==> src/rtl/fetch_sequencer.sv <==
// fetch_sequencer
// Instruction-fetch controller. Produces the next PC and PC-hold for the PC
// register, drives a req/ready handshake to a multi-cycle instruction memory,
// and arbitrates redirect sources (exception, eret, jump, branch) against the
// sequential pc+4 path. Redirects that arrive while memory is busy are held
// and applied (or discarded) when the outstanding word returns.
//
// Ports:
//   clk          system clock
//   reset        asynchronous active-low reset
//   pc, pcadd4   current PC and PC+4 from the fetch stage
//   stall_d      hazard-unit stall (masks jump/branch)
//   br_taken/br_target, j_en/j_target   D-stage redirects
//   exc_req      exception entry (goes to EXC_VECTOR)
//   eret/epc     exception return
//   im_ready     instruction memory data valid this cycle
//   npc          next PC for the PC register
//   stall_pc     hold the PC register
//   im_req       instruction memory read request for address pc
//   fetch_valid  returned word is a valid IF/ID entry
//   flush_fd     clear the IF/ID register
//   im_timeout   one-cycle pulse when memory fails to answer in time
//   state        FSM state (0 IDLE, 1 FETCH, 2 WAIT)
module fetch_sequencer #(
  parameter logic [31:0] RESET_PC   = 32'h0000_3000,
  parameter logic [31:0] EXC_VECTOR = 32'h0000_4180,
  parameter int unsigned WAIT_MAX   = 8
) (
  input  logic        clk,
  input  logic        reset,
  input  logic [31:0] pc,
  input  logic [31:0] pcadd4,
  input  logic        stall_d,
  input  logic        br_taken,
  input  logic [31:0] br_target,
  input  logic        j_en,
  input  logic [31:0] j_target,
  input  logic        exc_req,
  input  logic        eret,
  input  logic [31:0] epc,
  input  logic        im_ready,
  output logic [31:0] npc,
  output logic        stall_pc,
  output logic        im_req,
  output logic        fetch_valid,
  output logic        flush_fd,
  output logic        im_timeout,
  output logic [1:0]  state
);

  typedef enum logic [1:0] {
    S_IDLE  = 2'd0,
    S_FETCH = 2'd1,
    S_WAIT  = 2'd2
  } state_t;

  localparam logic [7:0] WAIT_LIMIT = 8'(WAIT_MAX);

  state_t      state_q, state_d;
  logic        pend_valid_q, pend_valid_d;
  logic [31:0] pend_target_q, pend_target_d;
  logic [1:0]  pend_prio_q, pend_prio_d;
  logic [7:0]  wait_cnt_q, wait_cnt_d;

  logic        redir_valid;
  logic [31:0] redir_target;
  logic [1:0]  redir_prio;
  logic        redir_flush;
  logic        new_wins;

  // pc is only used by the PC register around us; the address presented to
  // memory is pc itself, so nothing here needs to look at it.
  logic        unused_pc;
  assign unused_pc = ^pc;

  assign state = state_q;

  // Redirect arbitration for this cycle. Priority 3 = exception down to
  // 0 = branch. Jumps and branches are masked while the hazard unit stalls
  // because D-stage has not resolved them yet.
  always_comb begin
    redir_valid  = 1'b1;
    redir_target = EXC_VECTOR;
    redir_prio   = 2'd3;
    if (exc_req) begin
      redir_target = EXC_VECTOR;
      redir_prio   = 2'd3;
    end else if (eret) begin
      redir_target = epc;
      redir_prio   = 2'd2;
    end else if (!stall_d && j_en) begin
      redir_target = j_target;
      redir_prio   = 2'd1;
    end else if (!stall_d && br_taken) begin
      redir_target = br_target;
      redir_prio   = 2'd0;
    end else begin
      redir_valid  = 1'b0;
      redir_target = pcadd4;
      redir_prio   = 2'd0;
    end
  end

  // Exception entry/return discard the word in IF; jumps and branches keep
  // it because it is the delay slot.
  assign redir_flush = exc_req | eret;

  // A new redirect replaces the held one on equal or higher priority, so the
  // most recent of equal-rank redirects is the one that sticks.
  assign new_wins = redir_valid && (!pend_valid_q || (redir_prio >= pend_prio_q));

  // State, pending redirect and wait counter registers.
  always_ff @(posedge clk or negedge reset) begin
    if (!reset) begin
      state_q       <= S_IDLE;
      pend_valid_q  <= 1'b0;
      pend_target_q <= 32'h0;
      pend_prio_q   <= 2'd0;
      wait_cnt_q    <= 8'd0;
    end else begin
      state_q       <= state_d;
      pend_valid_q  <= pend_valid_d;
      pend_target_q <= pend_target_d;
      pend_prio_q   <= pend_prio_d;
      wait_cnt_q    <= wait_cnt_d;
    end
  end

  // Next-state and output logic. While stalled the npc value is don't-care,
  // so it defaults to the sequential path.
  always_comb begin
    state_d       = state_q;
    pend_valid_d  = pend_valid_q;
    pend_target_d = pend_target_q;
    pend_prio_d   = pend_prio_q;
    wait_cnt_d    = wait_cnt_q;
    npc           = pcadd4;
    stall_pc      = 1'b0;
    im_req        = 1'b0;
    fetch_valid   = 1'b0;
    flush_fd      = 1'b0;
    im_timeout    = 1'b0;

    case (state_q)
      S_IDLE: begin
        npc      = RESET_PC;
        flush_fd = 1'b1;
        state_d  = S_FETCH;
      end

      S_FETCH: begin
        im_req = 1'b1;
        if (im_ready) begin
          fetch_valid = 1'b1;
          npc         = redir_target;
          stall_pc    = stall_d & ~redir_flush;
          flush_fd    = redir_flush;
        end else begin
          stall_pc   = 1'b1;
          state_d    = S_WAIT;
          wait_cnt_d = 8'd1;
          if (redir_valid) begin
            pend_valid_d  = 1'b1;
            pend_target_d = redir_target;
            pend_prio_d   = redir_prio;
          end
        end
      end

      S_WAIT: begin
        im_req   = 1'b1;
        stall_pc = 1'b1;
        if (im_ready) begin
          state_d      = S_FETCH;
          wait_cnt_d   = 8'd0;
          pend_valid_d = 1'b0;
          if (pend_valid_q) begin
            // The returned word belongs to the abandoned path: drop it and
            // steer to whichever held or fresh redirect ranks higher.
            flush_fd = 1'b1;
            stall_pc = 1'b0;
            npc      = new_wins ? redir_target : pend_target_q;
          end else begin
            fetch_valid = 1'b1;
            npc         = redir_target;
            stall_pc    = stall_d & ~redir_flush;
            flush_fd    = redir_flush;
          end
        end else if (wait_cnt_q == WAIT_LIMIT) begin
          im_timeout   = 1'b1;
          npc          = EXC_VECTOR;
          stall_pc     = 1'b0;
          flush_fd     = 1'b1;
          pend_valid_d = 1'b0;
          wait_cnt_d   = 8'd0;
          state_d      = S_FETCH;
        end else begin
          if (wait_cnt_q != 8'hFF) begin
            wait_cnt_d = wait_cnt_q + 8'd1;
          end
          if (new_wins) begin
            pend_valid_d  = 1'b1;
            pend_target_d = redir_target;
            pend_prio_d   = redir_prio;
          end
        end
      end

      default: begin
        state_d = S_IDLE;
      end
    endcase
  end

endmodule

==> config.mk <==
export PLATFORM = asap7
export DESIGN_NAME = fetch_sequencer
export DESIGN_NICKNAME = d
export VERILOG_FILES = /design/src/rtl/fetch_sequencer.sv
export SDC_FILE = /design/constraint.sdc
export NUM_CORES = 1
export LEC_CHECK = 0
export BUFFER_PORTS_ARGS = -buffer_cell BUFx2_ASAP7_75t_R
export CORE_MARGIN = 1.2
export CORE_UTILIZATION = 40
export CORNER = BC
export CTS_BUF_LIST = BUFx4_ASAP7_75t_R BUFx8_ASAP7_75t_R BUFx16f_ASAP7_75t_R
export DETAILED_ROUTE_END_ITERATION = 16
export PLACE_DENSITY = 0.68
export SKIP_LAST_GASP = 1
export SLEW_MARGIN = 25
export SYNTH_ARGS = -nofsm -noshare
export SYNTH_HDL_FRONTEND = slang
export SYNTH_SLANG_ARGS = --single-unit
==> constraint.sdc <==
# times in ps, capacitances in fF
create_clock -name clk -period 340 [get_ports clk]
set_input_delay 68 -clock clk [delete_from_list [all_inputs] [get_ports clk]]
set_output_delay 68 -clock clk [all_outputs]
set_load 5 [all_outputs]
==> flow_summary.json, run 1 <==
{
  "slew_headroom_pct": 48.2,
  "slew_viol_final": 0,
  "grt_pass1_wl_um": 3180,
  "finClkSkew_ps": 2.29,
  "antenna_cells": 0,
  "postPlaceCellArea_um2": 81.1,
  "yosysWarnings": 1,
  "synth_ff_type": "DFFASRHQNx1",
  "hold_viol_final": 0,
  "hold_path.class": "primary input to asynchronous set/reset pin",
  "cts_hold_buf": 0,
  "p_int_mw": 0.925,
  "synth_largest_area_cell": "DFFASRHQNx1",
  "max_freq_mhz": 2960,
  "chipHeight_um": 15.2,
  "vias": 6739,
  "drt_iter0_drc": 246,
  "root_buffer": "BUFx4",
  "share_comb_of_total_power_pct": 67.4,
  "r2r_slack_ps": 49,
  "fin_hold_ws_ps": 47.9,
  "powerDensity_nw_per_um2": 19700,
  "p_seq_share_pct": 25.3,
  "antenna_left": 0,
  "switching_share_pct": 43.5,
  "syn_avg_cell_area_um2": 0.126,
  "numCtsBuffers": 5,
  "period_minus_slack_ps": 338,
  "grt_max_degree": 46,
  "p_clk_share_pct": 7.3,
  "syn-instance-count": 521,
  "die_w_um": 15.2,
  "final_util_pct": 52.6,
  "dieArea_um2": 231,
  "routed_wl_um": 2150,
  "power.leakage_nw": 45.1,
  "cts.sinks": 45,
  "via_per_inst": 8.15,
  "clock_path_buffers": 2,
  "synth_area_leaders": "DFFASRHQNx1, AO21x1, OA21x2, AO222x2, NAND2x1",
  "io_pins": 207,
  "worst-r2r-cell-count": 8,
  "finalPower_mw": 1.64,
  "yosysUniqueCellTypes": 43,
  "worstSetupPathType": "primary input to output pin",
  "async_reset_ff_share_pct": 100,
  "route.detailed.drc": 0,
  "rows": 46,
  "endpoint_kind": "output pin",
  "ys_seq_area_share_pct": 26.0,
  "port_buffers": 174,
  "area_growth_pct": 27.1,
  "p_sw_mw": 0.712,
  "finalSetupViolCount": 0,
  "cp.required_ps": 272,
  "fin_crit_sh_pct": 99.3,
  "fin_nets": 903,
  "drv_cap": 0,
  "setup.worst_path.start_class": "primary input",
  "wl_per_cell_um": 2.60,
  "clk_latency_ps": 43,
  "worst_pin_slew_ps": 166,
  "synth_seq_cells": 45,
  "path_max_fanout": 20,
  "syn_area_um2": 65.5,
  "outcome": "finished clean",
  "post-dp-hpwl_um": 1580,
  "final_area_um2": 83.3,
  "grt_setup_unrepaired": "yes",
  "gp_congestion": 0.578,
  "clk_pin_slew_ps": 18,
  "grt_overflow": 0,
  "critPathArrivalTime_ps": 270,
  "drive_gt1_share_pct": 50.2,
  "dr.pass1.iters": 4,
  "grt_usage_pct": 10.8,
  "synth_top_area_share_pct": 26.0,
  "grt_pass1_vias": 6048,
  "r2r_start": "state[1]",
  "core_area_um2": 158,
  "cts_tree": "done",
  "initial_core_util_pct": 41.4,
  "r2r_end": "pend_target_q[10]",
  "cts_htree_levels": 2,
  "irDropWorstVdd_mv": 3.73
}
-- critical path: stages --
cell and delay [ps]:
BUFx2 21, INVx2 18, BUFx3 28, AND3x1 17
AO221x1 21, AO32x1 26, AO21x1 17, AO222x2 27
BUFx2 20
-- sequential cells by signal, summed over array words and instances, names as in the netlist --
signal	flops
wait_cnt_q	8
pend_prio_q	2
state	2
pend_valid_q	1
pend_target_q	32
-- cells in the mapped netlist (3+ instances only) --
library cell,count
AO21x1,63
OA21x2,48
DFFASRHQNx1,45
NAND2x1,40
BUFx2,38
OR3x1,34
NOR2x1,31
AO32x1,30
AO222x2,25
AND3x1,24
AO221x1,22
INVx1,20
OR2x2,19
OA22x2,15
OA211x2,9
AND2x2,7
BUFx3,7
BUFx6f,6
AOI21x1,4
OAI21x1,4
OR4x1,4
OA31x2,3
-- cell type report --
cell class | count | area [um^2]
Fill cell | 843 | 75.0
Inverter | 23 | 1.12
Timing Repair Buffer | 216 | 16.8
Tap cell | 92 | 2.68
Sequential cell | 45 | 17.1
Clock buffer | 7 | 0.787
Multi-Input combinational cell | 399 | 42.9
Tie cell | 45 | 1.97
-- power by group through the flow --
stage	combinational, mW	clock [mW]	sequential (mW)
2_1_floorplan	0.891	0	0.410
3_3_place_gp	1.05	0	0.419
3_5_place_dp	1.06	0	0.421
4_1_cts	1.07	0.122	0.413
5_1_grt	1.14	0.126	0.418
6_report	1.10	0.120	0.414
-- placed cells by master, fill, tap and decap left out, drive strengths merged --
cell / count
NAND2: 41
OR2: 20
OR4: 4
TIEHI: 45
OR3: 35
INV: 23
AO21: 65
AO22: 1
XOR2: 1
OA31: 3
OA22: 15
AND3: 24
OA211: 9
NOR2: 32
MAJ: 1
OA21: 48
NOR3: 1
BUF: 223
AND5: 1
OR5: 1
OAI21: 4
AO221: 23
AND4: 2
DFFASRHQN: 45
AND2: 7
AO222: 25
AOI22: 1
AOI211: 1
AOI21: 4
AO32: 30
-- per-stage QoR --
step                worst slack (ps)  std cells  setup TNS (ps)
floorplan                       32.4        565               0
global placement              -0.189        810          -0.189
detailed placement             -4.75        810           -56.4
CTS                            -1.60        820           -1.60
global route                   -1.80        827           -7.37
finish                          2.29        827               0
-- routing by layer --
layer | global-route usage, % | share of wire (%) | wire length [um]
M2 | 24.0 | 34 | 723
M3 | 21.2 | 45 | 972
M4 | 3.17 | 14 | 309
M5 | 4.39 | 6.9 | 148
M6 | 0 | 0 | 0
M7 | 0 | 0 | 0
-- repair_timing --
item / 4_1_cts / 5_1_grt
setup buffers: 2 / 5
setup endpoints to repair: 28 / 23
gates resized for setup: 3 / 8
cloned: 1 / 2
pin swaps: 0 / 1
-- kinds of logic (layout without fill, tap and decap cells) --
logic type	after synthesis	in the layout	share of synthesized area, %
xor gates and xnor gates	1	1	0.245
adders and majority gates	1	1	0.200
other	1	45	0.0668
and+or+nand+nor	168	168	23.3
buffers and inverters	77	246	8.90
AOI/OAI and AO/OA	228	229	41.3
DFF	45	45	26.0
-- how the worst max path moves through the flow --
stage,startpoint,end,slack [ps]
after floorplan,j_en,npc[10],32
after global placement,stall_d,npc[19],-0.2
after detailed placement,stall_d,npc[19],-5
after CTS,wait_cnt_q[7],npc[26],-2
after global routing,stall_d,npc[29],-2
final,stall_d,npc[21],2
Note: power is estimated with default switching activity, not from simulation.
==> inputs of run 2 (changes only) <==
Settings changed: MAX_ROUTING_LAYER set to M5, PLACE_DENSITY 0.68 to 0.65.
==> run 2 against run 1 <==
First-iteration DRC count is 8.9% lower. Largest power group unchanged. Total power hardly changed. Largest cell class unchanged. Core utilization is 0.21 points lower. Global-route usage is 3.2 points higher. Critical path type unchanged. Sequential power hardly changed. Critical path depth stayed put.
==> flow_summary.json, run 2 (same netlist as run 1, synthesis figures left out) <==
{
  "grt_max_degree": 69,
  "dieArea_um2": 231,
  "slew_headroom_pct": 47.7,
  "slew_viol_final": 0,
  "cts_hold_buf": 0,
  "antenna_cells": 0,
  "worst-r2r-cell-count": 7,
  "area_growth_pct": 26.6,
  "drv_cap": 0,
  "finalSetupViolCount": 0,
  "drt_iter0_drc": 224,
  "cts.sinks": 45,
  "r2r_start": "state[1]",
  "reg.largest.list": "pend_target_q (32), wait_cnt_q (8)",
  "chipHeight_um": 15.2,
  "max_freq_mhz": 2940,
  "post-dp-hpwl_um": 1560,
  "port_buffers": 174,
  "path_max_fanout": 23,
  "routed_wl_um": 2150,
  "r2r_end": "pend_target_q[15]",
  "worstSetupPathType": "primary input to output pin",
  "endpoint_kind": "output pin",
  "root_buffer": "BUFx4",
  "placed_cells": 807,
  "via_per_inst": 8.07,
  "crit_path_start": "stall_d",
  "route.m4.wl_um": 293,
  "finalPower_mw": 1.64,
  "fin_hold_ws_ps": 46.1,
  "timing.final.ws_setup_ps": 0.241,
  "wl_per_cell_um": 2.61,
  "vias": 6635,
  "gp_congestion": 0.636,
  "route.detailed.drc": 0,
  "final_util_pct": 52.4,
  "hold_path.class": "primary input to asynchronous set/reset pin",
  "clk_pin_slew_ps": 20,
  "max_flop_register": "pend_target_q",
  "clk_latency_ps": 44,
  "initial_core_util_pct": 41.4,
  "critPathArrivalTime_ps": 272,
  "rows": 46,
  "grt_pass1_wl_um": 3200,
  "period_minus_slack_ps": 340,
  "worst_pin_slew_ps": 167,
  "cts_htree_levels": 2,
  "outcome": "finished clean",
  "grt_usage_pct": 14.0,
  "irDropWorstVdd_mv": 4.75,
  "numCtsBuffers": 5,
  "setup.worst_path.start_class": "primary input",
  "hold_viol_final": 0,
  "final_common_cell": "BUFx2",
  "core_area_um2": 158,
  "most-common-layout-cells": "BUFx2, AO21x1, OA21x2, DFFASRHQNx1, TIEHIx1",
  "stdcell_count": 822,
  "drt-m2-wl_um": 772,
  "powerDensity_nw_per_um2": 19700,
  "die_w_um": 15.2,
  "cp.required_ps": 272,
  "io_pins": 207,
  "grt_setup_unrepaired": "yes",
  "clock_path_buffers": 2,
  "grt_overflow": 0,
  "largest_reg_flops": 32,
  "fin_nets": 897,
  "power.leakage_nw": 44.8,
  "drive_gt1_share_pct": 49.9,
  "finClkSkew_ps": 3.52,
  "dr.pass1.iters": 4,
  "r2r_slack_ps": 65,
  "detailedPlace.worstSlack_ps": -6.68,
  "antenna_left": 0,
  "grt_pass1_vias": 5965,
  "cts_tree": "done",
  "routed-wl-m3_um": 951,
  "fin_crit_sh_pct": 99.9
}
## run 2: where the power goes
| group | internal (mW) | total (mW) | leakage [nW] | switching [mW] |
|---|---|---|---|---|
| sequential | 0.330 | 0.413 | 5.31 | 0.0826 |
| clock | 0.0627 | 0.131 | 0.718 | 0.0680 |
| combinational | 0.532 | 1.09 | 38.8 | 0.561 |
| total | 0.925 | 1.64 | 44.8 | 0.711 |
## run 2: worst max-delay path, stage by stage
cell and delay [ps]:
BUFx2 19, INVx2 17, BUFx4f 23, AND3x1 18, AO221x1 22, AO32x1 27, AO21x1 17, AO222x2 28
BUFx2 20
## run 2: routing by layer
| layer | track usage, % | vias up | share of wire [%] |
|---|---|---|---|
| M1 | - | 2375 | - |
| M2 | 25.1 | 3505 | 36 |
| M3 | 20.5 | 638 | 44 |
| M4 | 3.13 | 117 | 14 |
| M5 | 4.15 | 0 | 6.1 |
| M6 | - | 0 | 0 |
| M7 | - | - | 0 |
## run 2: cell type report
cell class | count | area [um^2]
Timing Repair Buffer | 210 | 16.4
Multi-Input combinational cell | 399 | 42.8
Tie cell | 45 | 1.97
Inverter | 23 | 1.11
Fill cell | 864 | 75.3
Tap cell | 92 | 2.68
Clock inverter | 1 | 0.0583
Sequential cell | 45 | 17.1
Clock buffer | 7 | 0.860
## run 2: how the worst max path moves through the flow
| stage | to | slack [ps] | cells after the start |
|---|---|---|---|
| floorplan | npc[10] | 32 | 8 |
| global placement | npc[31] | -6 | 8 |
| detailed placement | npc[31] | -7 | 8 |
| global route | npc[21] | -1 | 9 |
| CTS | npc[26] | -4 | 7 |
| finish | npc[21] | 0.2 | 9 |
## run 2: stage by stage
| stage | TNS (ps) | instance area, um^2 |
|---|---|---|
| 4_1_cts | -4.28 | 82.5 |
| 5_1_grt | -2.42 | 82.9 |
| 3_5_place_dp | -9.07 | 81.1 |
| 2_1_floorplan | 0 | 67.4 |
| 6_report | 0 | 82.9 |
| 3_3_place_gp | -6.38 | 81.1 |
## run 2: what timing repair did
item	CTS	global route
pin swaps	0	2
setup buffers	2	4
endpoints found under the setup margin	28	22
cloned	1	0
resized for setup	5	4
==> inputs of run 3 (changes only) <==
==> constraint.sdc (replaced) <==
# times in ps, capacitances in fF
create_clock -name clk -period 340 [get_ports clk]
set_input_delay 51 -clock clk [delete_from_list [all_inputs] [get_ports clk]]
set_output_delay 51 -clock clk [all_outputs]
set_load 5 [all_outputs]
==> run 3 against run 2 <==
Non-clock buffer count decreased by 10. Via count decreased by 1.5%. Sequential cell count unchanged. Worst hold slack got worse by 18 ps. Sequential power decreased by 1%. Highest routed layer unchanged. Critical path depth unchanged. Clock power about the same. Clock skew decreased by 0.39 ps. Register-to-register slack improved by 11 ps.
==> flow_summary.json, run 3 (same netlist as run 1, synthesis figures left out) <==
{
  "core_area_um2": 158,
  "period_minus_slack_ps": 335,
  "max_flop_register": "pend_target_q",
  "tns_ps": 0,
  "clock_path_buffers": 2,
  "dr.pass1.iters": 4,
  "drt_iter0_drc": 225,
  "final_common_cell": "BUFx2",
  "antenna_left": 0,
  "drt-m2-wl_um": 730,
  "worst_pin_slew_ps": 163,
  "p_sw_mw": 0.700,
  "final_area_um2": 81.6,
  "powerDensity_nw_per_um2": 19700,
  "endpoint_kind": "output pin",
  "grt_busiest_layer": "M2",
  "via_per_inst": 8.06,
  "switching_share_pct": 43.4,
  "critical-path-slowest-cell": "AO222x2",
  "routed_wl_um": 2070,
  "grt_max_degree": 69,
  "rows": 46,
  "antenna_cells": 0,
  "drv_cap": 0,
  "max_freq_mhz": 2990,
  "p_seq_share_pct": 25.3,
  "cts_tree": "done",
  "io_pins": 207,
  "chipHeight_um": 15.2,
  "hold_path.class": "primary input to asynchronous set/reset pin",
  "critical_path_buf_inv_count": 4,
  "share_comb_of_total_power_pct": 66.8,
  "routed-wl-m3_um": 915,
  "worstSetupPathType": "primary input to output pin",
  "grt_overflow": 0,
  "port_buffers": 174,
  "root_buffer": "BUFx4",
  "gp_congestion": 0.635,
  "grt_setup_unrepaired": "no",
  "critPathArrivalTime_ps": 284,
  "area_growth_pct": 24.6,
  "path_cells": "BUFx2 -> INVx1 -> BUFx6f -> AND3x1 -> AO221x1 -> AO32x1 -> AO21x1 -> AO222x2 -> BUFx2",
  "numCtsBuffers": 5,
  "irDropWorstVdd_mv": 5.88,
  "slowest_delay_ps": 27,
  "finalSetupViolCount": 0,
  "grt_usage_pct": 13.7,
  "final_util_pct": 51.6,
  "fin_nets": 886,
  "power.leakage_nw": 43.6,
  "cpMostUsedCell": "BUFx2",
  "route.m4.wl_um": 294,
  "route.detailed.drc": 0,
  "outcome": "finished clean",
  "hold_viol_final": 0,
  "cp.required_ps": 289,
  "p_int_mw": 0.911,
  "grt_pass1_vias": 5884,
  "slew_headroom_pct": 49.0,
  "largest_reg_flops": 32,
  "cp_top_family": "buffers and inverters",
  "globalRoutem4Util_pct": 2.98,
  "gr-usage-m2_pct": 24.5,
  "post-dp-hpwl_um": 1530,
  "slew_viol_final": 0,
  "wl_per_cell_um": 2.56,
  "path_max_fanout": 39,
  "initial_core_util_pct": 41.4,
  "fin_crit_sh_pct": 98.5,
  "grtUsagem3_pct": 20.0,
  "setup.worst_path.start_class": "primary input",
  "cts.sinks": 45,
  "drive_gt1_share_pct": 48.4,
  "finClkSkew_ps": 3.13,
  "clk_latency_ps": 44,
  "clk_pin_slew_ps": 20,
  "grt_pass1_wl_um": 3110,
  "vias": 6537,
  "cts_htree_levels": 2,
  "reg.largest.list": "pend_target_q (32), wait_cnt_q (8)",
  "die_w_um": 15.2,
  "dieArea_um2": 231,
  "postPlaceCellArea_um2": 80.3,
  "p_clk_share_pct": 8.0,
  "most-common-layout-cells": "BUFx2, AO21x1, OA21x2, DFFASRHQNx1, TIEHIx1"
}
==> run 3: worst register-to-register path, stage delays in order, from the launching register on <==
cell and delay, ps:
DFFASRHQNx1 45, BUFx3 23, INVx4 11, OR3x1 28, OA211x2 29, OR3x2 25, BUFx6f 31, NAND2x1 40
OA21x2 18
==> run 3: through the flow <==
step	std cells	setup WS, ps	total power, mW	hold WS [ps]
5_1_grt	811	1.82	1.67	33.2
4_1_cts	808	6.06	1.61	35.5
2_1_floorplan	565	66.4	1.30	34.1
3_3_place_gp	799	22.0	1.46	43.8
3_5_place_dp	799	21.4	1.47	44.1
6_report	811	5.26	1.61	28.6
==> run 3: area by class of cell <==
class / instances / area (um^2)
Inverter: 23 / 1.08
Tie cell: 45 / 1.97
Tap cell: 92 / 2.68
Fill cell: 879 / 76.7
Multi-Input combinational cell: 398 / 42.6
Timing Repair Buffer: 200 / 15.3
Sequential cell: 45 / 17.1
Clock buffer: 7 / 0.860
Clock inverter: 1 / 0.0583
==> run 3: path summary, 6_finish.rpt <==
check | slack, ps | cells past startpoint | endpoint | from
hold reg to reg | 45 | 1 | wait_cnt_q[7] | wait_cnt_q[7]
setup / recovery | 5 | 9 | npc[1] | stall_d
setup reg to reg | 77 | 8 | pend_target_q[4] | state[1]
min in group clk | 36 | 3 | pend_target_q[26] | epc[26]
hold / removal | 29 | 1 | pend_target_q[20] | reset
max in group asynchronous | 274 | 1 | pend_target_q[4] | reset
==> run 3: power by group through the flow <==
stage                     clock, mW  combinational [mW]  sequential, mW
after floorplan                   0               0.891           0.410
after global placement            0                1.05           0.413
after detailed placement          0                1.06           0.415
after CTS                     0.131                1.07           0.409
after global routing          0.137                1.12           0.412
final                         0.129                1.08           0.407
==> run 3: layer usage <==
layer	part of all wire, %	up-vias
M1	-	2351
M2	35	3437
M3	44	639
M4	14	110
M5	6.4	0
M6	0	0
M7	0	-
==> run 3: timing repair <==
item / in CTS / in global routing
gates cloned: 0 / 0
hold buffers: 0 / 0
setup buffers: 1 / 3
resized for setup: 0 / 0
setup endpoints to repair: 15 / 26
